**src/rtl/adc_demod_pkg.sv**
```systemverilog
// Shared definitions for the XADC capture stage and the Dicke demodulator.
//   CH_SWITCH / CH_FEED : channel tags carried with each sample (A0 / A1)
//   demod_state_t       : demodulator FSM encoding
//   DATA_W_DEF          : default ADC sample width
//   hyst_next()         : hysteresis decision shared by the comparator and the FSM
package adc_demod_pkg;

  localparam int   DATA_W_DEF = 12;
  localparam logic CH_SWITCH  = 1'b0;
  localparam logic CH_FEED    = 1'b1;

  typedef enum logic [1:0] {
    WAIT_SW   = 2'd0,
    WAIT_FEED = 2'd1,
    DUMP      = 2'd2
  } demod_state_t;

  // Next switch state given the current state and the two threshold tests.
  // The band between the thresholds holds the previous state.
  function automatic logic hyst_next(input logic cur, input logic ge_hi, input logic lt_lo);
    if (ge_hi)
      return 1'b1;
    else if (lt_lo)
      return 1'b0;
    else
      return cur;
  endfunction

endpackage

```
**src/rtl/switch_hysteresis.sv**
```systemverilog
// Registered hysteresis comparator that turns switch-reference samples into
// a clean ON/OFF state.
//   clk    : system clock
//   clr    : synchronous reset, active-high (state -> OFF)
//   en     : sample is an accepted switch sample this cycle
//   sample : unsigned switch-reference sample
//   state  : current switch state (1 = ON)
module switch_hysteresis
  import adc_demod_pkg::*;
#(
  parameter int                DATA_W    = DATA_W_DEF,
  parameter logic [DATA_W-1:0] THRESH_HI = DATA_W'(12'h800),
  parameter logic [DATA_W-1:0] THRESH_LO = DATA_W'(12'h700)
) (
  input  logic              clk,
  input  logic              clr,
  input  logic              en,
  input  logic [DATA_W-1:0] sample,
  output logic              state
);

  always_ff @(posedge clk) begin
    if (clr)
      state <= 1'b0;
    else if (en)
      state <= hyst_next(state, sample >= THRESH_HI, sample < THRESH_LO);
  end

endmodule

```
**src/rtl/dicke_demodulator.sv**
```systemverilog
// Dicke-switch demodulator. Takes interleaved switch (A0) and feed (A1)
// samples, pairs each switch sample with the following feed sample, and over
// FRAME_PAIRS pairs accumulates the feed separately for switch ON and OFF.
// At the end of each frame it publishes both sums, the per-state pair counts,
// their signed difference and a 1-bit demodulated decision.
//   clk, clr                 : clock, synchronous active-high reset
//   s_valid, s_chan, s_data  : sample strobe, channel tag (0 switch / 1 feed), sample
//   result_valid             : one-cycle strobe when the result registers update
//   on_sum, off_sum          : feed sums for ON / OFF pairs
//   on_count, off_count      : number of ON / OFF pairs in the frame
//   demod_diff, demod        : signed on_sum - off_sum, and (demod_diff > 0)
//   sw_state                 : current hysteresis switch state
//   pair_err, drop_err       : sticky ordering / dropped-sample flags
module dicke_demodulator
  import adc_demod_pkg::*;
#(
  parameter int                DATA_W      = DATA_W_DEF,
  parameter int                FRAME_PAIRS = 1024,
  parameter logic [DATA_W-1:0] THRESH_HI   = DATA_W'(12'h800),
  parameter logic [DATA_W-1:0] THRESH_LO   = DATA_W'(12'h700),
  parameter int                ACC_W       = DATA_W + $clog2(FRAME_PAIRS + 1)
) (
  input  logic                    clk,
  input  logic                    clr,
  input  logic                    s_valid,
  input  logic                    s_chan,
  input  logic [DATA_W-1:0]       s_data,
  output logic                    result_valid,
  output logic [ACC_W-1:0]        on_sum,
  output logic [ACC_W-1:0]        off_sum,
  output logic [15:0]             on_count,
  output logic [15:0]             off_count,
  output logic signed [ACC_W:0]   demod_diff,
  output logic                    demod,
  output logic                    sw_state,
  output logic                    pair_err,
  output logic                    drop_err
);

  localparam int CNT_W = $clog2(FRAME_PAIRS + 1);

  demod_state_t          state;
  logic                  pair_state;
  logic [ACC_W-1:0]      on_acc;
  logic [ACC_W-1:0]      off_acc;
  logic [15:0]           on_cnt;
  logic [15:0]           off_cnt;
  logic [CNT_W-1:0]      pair_cnt;
  logic                  sw_take;
  logic                  sw_next;
  logic signed [ACC_W:0] diff;

  // Switch samples are ignored by the comparator during DUMP (they are dropped).
  assign sw_take = s_valid && (s_chan == CH_SWITCH) && (state != DUMP);

  // The comparator register only shows the new state a cycle later, so the
  // pair latch evaluates the same decision combinationally from the live sample.
  assign sw_next = hyst_next(sw_state, s_data >= THRESH_HI, s_data < THRESH_LO);

  // Both sums are zero-extended by one bit so the difference cannot wrap.
  assign diff = $signed({1'b0, on_acc}) - $signed({1'b0, off_acc});

  switch_hysteresis #(
    .DATA_W    (DATA_W),
    .THRESH_HI (THRESH_HI),
    .THRESH_LO (THRESH_LO)
  ) u_hyst (
    .clk    (clk),
    .clr    (clr),
    .en     (sw_take),
    .sample (s_data),
    .state  (sw_state)
  );

  always_ff @(posedge clk) begin
    if (clr) begin
      state        <= WAIT_SW;
      pair_state   <= 1'b0;
      on_acc       <= '0;
      off_acc      <= '0;
      on_cnt       <= '0;
      off_cnt      <= '0;
      pair_cnt     <= '0;
      result_valid <= 1'b0;
      on_sum       <= '0;
      off_sum      <= '0;
      on_count     <= '0;
      off_count    <= '0;
      demod_diff   <= '0;
      demod        <= 1'b0;
      pair_err     <= 1'b0;
      drop_err     <= 1'b0;
    end else begin
      result_valid <= 1'b0;
      unique case (state)
        WAIT_SW: begin
          if (s_valid) begin
            if (s_chan == CH_SWITCH) begin
              pair_state <= sw_next;
              state      <= WAIT_FEED;
            end else begin
              // Feed with no preceding switch sample: discard it.
              pair_err <= 1'b1;
            end
          end
        end
        WAIT_FEED: begin
          if (s_valid) begin
            if (s_chan == CH_FEED) begin
              if (pair_state) begin
                on_acc <= on_acc + ACC_W'(s_data);
                on_cnt <= on_cnt + 16'd1;
              end else begin
                off_acc <= off_acc + ACC_W'(s_data);
                off_cnt <= off_cnt + 16'd1;
              end
              pair_cnt <= pair_cnt + CNT_W'(1);
              state    <= (pair_cnt == CNT_W'(FRAME_PAIRS - 1)) ? DUMP : WAIT_SW;
            end else begin
              // Back-to-back switch samples: the newest one defines the pair.
              pair_err   <= 1'b1;
              pair_state <= sw_next;
            end
          end
        end
        DUMP: begin
          on_sum       <= on_acc;
          off_sum      <= off_acc;
          on_count     <= on_cnt;
          off_count    <= off_cnt;
          demod_diff   <= diff;
          demod        <= !diff[ACC_W] && (diff != '0);
          result_valid <= 1'b1;
          on_acc       <= '0;
          off_acc      <= '0;
          on_cnt       <= '0;
          off_cnt      <= '0;
          pair_cnt     <= '0;
          state        <= WAIT_SW;
          if (s_valid)
            drop_err <= 1'b1;
        end
        default: state <= WAIT_SW;
      endcase
    end
  end

endmodule

```
**config.mk**
```make
export PLATFORM = ihp-sg13g2
export DESIGN_NAME = dicke_demodulator
export DESIGN_NICKNAME = d
export VERILOG_FILES = /design/src/rtl/adc_demod_pkg.sv /design/src/rtl/switch_hysteresis.sv /design/src/rtl/dicke_demodulator.sv
export SDC_FILE = /design/constraint.sdc
export NUM_CORES = 1
export LEC_CHECK = 0
export BUFFER_PORTS_ARGS = -buffer_cell sg13g2_buf_2
export CORE_ASPECT_RATIO = 1.1
export CORE_MARGIN = 20
export CORE_UTILIZATION = 30
export DETAILED_ROUTE_END_ITERATION = 8
export PLACE_DENSITY = 0.44
export SLEW_MARGIN = 20
export SYNTH_ARGS = -nofsm -noshare
export SYNTH_HDL_FRONTEND = slang
export SYNTH_SLANG_ARGS = --single-unit
```
**constraint.sdc**
```tcl
create_clock -name clk -period 3.7 [get_ports clk]
set_input_delay 0.74 -clock clk [delete_from_list [all_inputs] [get_ports clk]]
set_output_delay 0.74 -clock clk [all_outputs]
set_load 0.005 [all_outputs]
```
==> flow_summary.html <==
<table>
<tr><th>Metric</th><th>Value</th></tr>
<tr><th colspan="2">Timing</th></tr>
<tr><td>Number of setup violations in the final report</td><td>0</td></tr>
<tr><td>Fin Setup TNS</td><td>0 ns</td></tr>
<tr><td>Worst-margin pin slew</td><td>between 0.5 and 0.6 ns</td></tr>
<tr><td>Number of max-fanout violations in the final report</td><td>1</td></tr>
<tr><td>Final count of pins violating max slew</td><td>0</td></tr>
<tr><td>Final worst path period share</td><td>between 60 and 70%</td></tr>
<tr><td>Smallest hold slack</td><td>0.2745 ns</td></tr>
<tr><td>Achievable frequency</td><td>0.3900 GHz</td></tr>
<tr><td>Minimum clock period after layout</td><td>2.564 ns</td></tr>
<tr><td>Worst slew slack as a fraction of its limit</td><td>between 70% and 80%</td></tr>
<tr><td>Clock Skews</td><td>about 0.017 ns</td></tr>
<tr><td>Setup slack after layout</td><td>1.136 ns</td></tr>
<tr><td>Hold Fails Final Rpt</td><td>0</td></tr>
<tr><td>Unrepaired setup endpoints after global routing</td><td>false</td></tr>
<tr><th colspan="2">Setup path</th></tr>
<tr><td>Destination of the worst register-to-register timing path</td><td>demod$_SDFFE_PP0P_</td></tr>
<tr><td>Register-to-register setup slack</td><td>around 1.1 ns</td></tr>
<tr><td>Setup CP Type</td><td>in -&gt; reg</td></tr>
<tr><td>Req. time, crit path</td><td>3.97 ns</td></tr>
<tr><td>Worst-path fanout max</td><td>7</td></tr>
<tr><td>CP Launch Type</td><td>input port</td></tr>
<tr><td>Crit Reg-Reg Startpoint</td><td>on_acc[8]$_SDFFE_PP0P_</td></tr>
<tr><td>Start point of the critical path</td><td>s_data[1]</td></tr>
<tr><td>Length in cells of the worst reg-to-reg path</td><td>11</td></tr>
<tr><td>Worst path arrival time</td><td>2.84 ns</td></tr>
<tr><td>CP endpoint</td><td>off_acc[14]$_SDFFE_PP0P_</td></tr>
<tr><td>Nature of the critical path endpoint</td><td>flop</td></tr>
<tr><th colspan="2">Clock network</th></tr>
<tr><td>TritonCTS clock tree</td><td>done</td></tr>
<tr><td>Latest clock arrival within the worst-skew pair</td><td>0.39 ns</td></tr>
<tr><td>Master cell of the clock root buffer</td><td>sg13g2_buf_8</td></tr>
<tr><td>Inserted Clock Buffers</td><td>49</td></tr>
<tr><td>Post-CTS sizing</td><td>0</td></tr>
<tr><td>Post-CTS Setup Repair Bufs</td><td>0</td></tr>
<tr><td>Hold-fix buffers at CTS</td><td>0</td></tr>
<tr><td>Clock Path Buffers</td><td>3</td></tr>
<tr><td>Register clock-pin slew on the reported worst setup and hold paths</td><td>~0.030 ns</td></tr>
<tr><td>Deepest level of the CTS H-tree</td><td>5</td></tr>
<tr><td>Clk sink count</td><td>just under 200</td></tr>
<tr><th colspan="2">Logic synthesis</th></tr>
<tr><td>Syn Area/Cell</td><td>~15 um2</td></tr>
<tr><td>Compound-gate portion of the synthesized area</td><td>11.26%</td></tr>
<tr><td>Yosys warnings</td><td>1</td></tr>
<tr><td>Synthesized-area fraction occupied by and/or/nand/nor cells</td><td>27.09%</td></tr>
<tr><td>Sequential fraction of the synthesis area</td><td>a little under half</td></tr>
<tr><td>XOR/XNOR share of the synthesized area</td><td>around 7.2%</td></tr>
<tr><td>Number of cells produced by synthesis</td><td>1412</td></tr>
<tr><td>Multiplexer share of the synthesized area</td><td>roughly 1.2%</td></tr>
<tr><td>Number of distinct library cells after synthesis</td><td>40</td></tr>
<tr><td>#FFs+latches synth</td><td>199</td></tr>
<tr><td>Post-Syn Area</td><td>between 20000 and 25000 um2</td></tr>
<tr><td>Dominant combinational cell family by area after synthesis</td><td>simple AND/OR/NAND/NOR gates</td></tr>
<tr><th colspan="2">Route</th></tr>
<tr><td>Per-cell via count in the routed design</td><td>~5.6</td></tr>
<tr><td>Antenna violation net count after detailed routing</td><td>0</td></tr>
<tr><td>Routed length on Metal3</td><td>21.45 mm</td></tr>
<tr><td>Metal4 routed wirelength</td><td>905 um</td></tr>
<tr><td>Routed wire per std cell</td><td>between 20 and 30 um</td></tr>
<tr><td>Detailed Routing Iterations Pass 1</td><td>7</td></tr>
<tr><td>Via count</td><td>9890</td></tr>
<tr><td>Starting DRC count in detailed routing</td><td>478</td></tr>
<tr><td>DRC violation count after routing</td><td>0</td></tr>
<tr><td>Total Wirelength</td><td>about 47 mm</td></tr>
<tr><td>Routed length on Metal2</td><td>roughly 24 mm</td></tr>
<tr><th colspan="2">Floorplan</th></tr>
<tr><td>Cell Rows</td><td>72</td></tr>
<tr><td>Die extent in x</td><td>between 200 and 300 um</td></tr>
<tr><td>Die Height</td><td>around 320 um</td></tr>
<tr><td>Area enclosed by the die boundary</td><td>93230 um2</td></tr>
<tr><td>Initial Util</td><td>30.73%</td></tr>
<tr><td>Std-Cell Core Area</td><td>a little under 70000 um2</td></tr>
<tr><td>Num ports</td><td>123</td></tr>
<tr><td>Well Taps</td><td>0</td></tr>
<tr><th colspan="2">Outcome</th></tr>
<tr><td>Run status</td><td>finished, violations left</td></tr>
<tr><td>Violations in the final reports</td><td>fanout limit</td></tr>
<tr><th colspan="2">Power</th></tr>
<tr><td>Power per Cell Area</td><td>209.0 nW/um2</td></tr>
<tr><td>Overall power consumption</td><td>approximately 5.2 mW</td></tr>
<tr><td>Reported leakage power</td><td>2829 nW</td></tr>
<tr><td>Max IR drop VDD</td><td>a little over 6 mV</td></tr>
<tr><th colspan="2">Layout</th></tr>
<tr><td>FILL cells</td><td>4552</td></tr>
<tr><td>Register cell area after layout</td><td>a little under 10000 um2</td></tr>
<tr><td>Synth-to-layout area growth</td><td>16.80%</td></tr>
<tr><td>Number of diodes added for antenna fixing</td><td>0</td></tr>
<tr><td>Leading cell types in the layout, fill and taps excluded</td><td>sg13g2_nand2_1 (253), sg13g2_dfrbpq_1 (199), sg13g2_tiehi (199)</td></tr>
<tr><td>Proportion of layout cells with a drive suffix above 1</td><td>between 10% and 20%</td></tr>
<tr><td>Leading cell type in the layout, fill and taps excluded</td><td>sg13g2_nand2_1</td></tr>
<tr><td>Number of non-filler instances in the completed layout</td><td>1758</td></tr>
<tr><td>Post-layout net count</td><td>roughly 1800</td></tr>
<tr><td>Multi-input logic area</td><td>9876 um2</td></tr>
<tr><th colspan="2">GRT</th></tr>
<tr><td>Pin count of the biggest net entering global routing</td><td>17</td></tr>
<tr><td>Number of antenna violations at the first check in global routing</td><td>0</td></tr>
<tr><td>Via count of the first global-routing pass</td><td>about 10000</td></tr>
<tr><td>First-pass GRT wire length</td><td>between 70 and 80 mm</td></tr>
<tr><td>Overall overflow remaining after global route</td><td>0</td></tr>
<tr><td>All-Layer GR Usage</td><td>6.616%</td></tr>
<tr><th colspan="2">Place</th></tr>
<tr><td>Pre-CTS setup slack</td><td>roughly 0.75 ns</td></tr>
<tr><td>Final Wtd Congestion</td><td>a little over 0.5</td></tr>
<tr><td>Total half-perimeter wirelength after legalization and detailed placement</td><td>36.74 mm</td></tr>
<tr><td>Placed cells</td><td>about 1700</td></tr>
<tr><td>Number of buffers inserted by port buffering</td><td>about 120</td></tr>
<tr><th colspan="2">Flow run</th></tr>
<tr><td>Number of max-cap violations</td><td>0</td></tr>
<tr><th colspan="2">Min path</th></tr>
<tr><td>Type of the worst min-delay path</td><td>reg -&gt; reg</td></tr>
</table>
## worst max-delay path, cell delays in order
cell and delay (ns):
sg13g2_buf_2 0.09, sg13g2_a22oi_1 0.12, sg13g2_nor3_1 0.08, sg13g2_o21ai_1 0.28
sg13g2_a221oi_1 0.15, sg13g2_or4_1 0.28, sg13g2_nor3_2 0.23, sg13g2_nor4_1 0.11
sg13g2_or4_1 0.29, sg13g2_or2_1 0.21, sg13g2_nand4_1 0.09, sg13g2_mux2_1 0.17
## synth_stat cells, drive strengths merged
library cell  instances  area (um2)
a21o                 16       203.2
a21oi               145        1326
a221oi               18       261.3
a22oi                13       141.0
and2                 16       145.2
and3                  4       50.80
and4                  5       72.58
buf                 127        1237
dfrbpq              199        9749
dlygate4sd2           1       14.52
inv                  41       230.4
mux2                 14       255.8
nand2               253        1836
nand2b               33       304.8
nand3                50       453.6
nand3b               12       152.4
nand4                32       348.4
nor2                166        1205
nor2b                29       266.7
nor3                 47       448.2
nor4                 12       141.5
o21ai                49       444.5
or2                   5       45.36
or3                  15       190.5
or4                   4       58.06
tiehi                 1       7.258
xnor2                63       914.5
xor2                 42       609.6
## worst min path at each step
| stage | cells after the start | from | to |
|---|---|---|---|
| 6_report | 1 | pair_cnt[10]$_SDFFE_PP0P_ | state[1]$_SDFFE_PP0P_ |
| 5_1_grt | 1 | pair_cnt[10]$_SDFFE_PP0P_ | state[1]$_SDFFE_PP0P_ |
| 4_1_cts | 1 | pair_cnt[10]$_SDFFE_PP0P_ | state[1]$_SDFFE_PP0P_ |
| 3_5_place_dp | 1 | pair_cnt[10]$_SDFFE_PP0P_ | state[1]$_SDFFE_PP0P_ |
| 3_3_place_gp | 1 | pair_cnt[10]$_SDFFE_PP0P_ | state[1]$_SDFFE_PP0P_ |
| 2_1_floorplan | 1 | pair_cnt[10]$_SDFFE_PP0P_ | state[1]$_SDFFE_PP0P_ |
## kinds of logic (layout without fill, tap and decap cells)
logic type / count (synthesis) / after routing
buf+inv: 169 / 317
xor+xnor: 105 / 105
other cells: 1 / 199
flops: 199 / 199
simple gates: 683 / 683
mux: 14 / 14
compound gates: 241 / 241
## layout make-up
type,instances,area share [%]
Clock buffer,49,6.099
Tie cell,199,5.856
Inverter,41,0.9344
Multi-Input combinational cell,1043,40.05
Sequential cell,199,39.53
Clock inverter,7,0.1545
Timing Repair Buffer,220,7.379
## sequential cells by signal, indices dropped and copies added, names as in the netlist, 11 cells and up
| signal | count |
|---|---|
| on_sum | 23 |
| off_cnt | 16 |
| pair_cnt | 11 |
| on_cnt | 16 |
| off_sum | 23 |
| off_acc | 23 |
| off_count | 16 |
| on_acc | 23 |
| demod_diff | 24 |
| on_count | 16 |
## metal layers
metal / up-vias / global-route usage [%] / part of all wire (%)
Metal1: 5340 / - / -
Metal2: 4402 / 15.76 / 52
Metal3: 148 / 11.11 / 46
Metal4: 0 / 0 / 1.9
Metal5: - / 0 / 0
## power breakdown
group / internal, mW / switching [mW]
combinational: 0.0748 / 0.160
sequential: 2.92 / 0.00546
clock: 1.29 / 0.701
total: 4.29 / 0.866
## metrics by stage
step / util, % / cell area (um2)
final: 35.89 / 24660
after CTS: 35.89 / 24660
after detailed placement: 33.64 / 23120
after floorplan: - / 22550
after global placement: 33.64 / 23120
after global routing: 35.89 / 24660
Power figures use the tool's default switching activity.
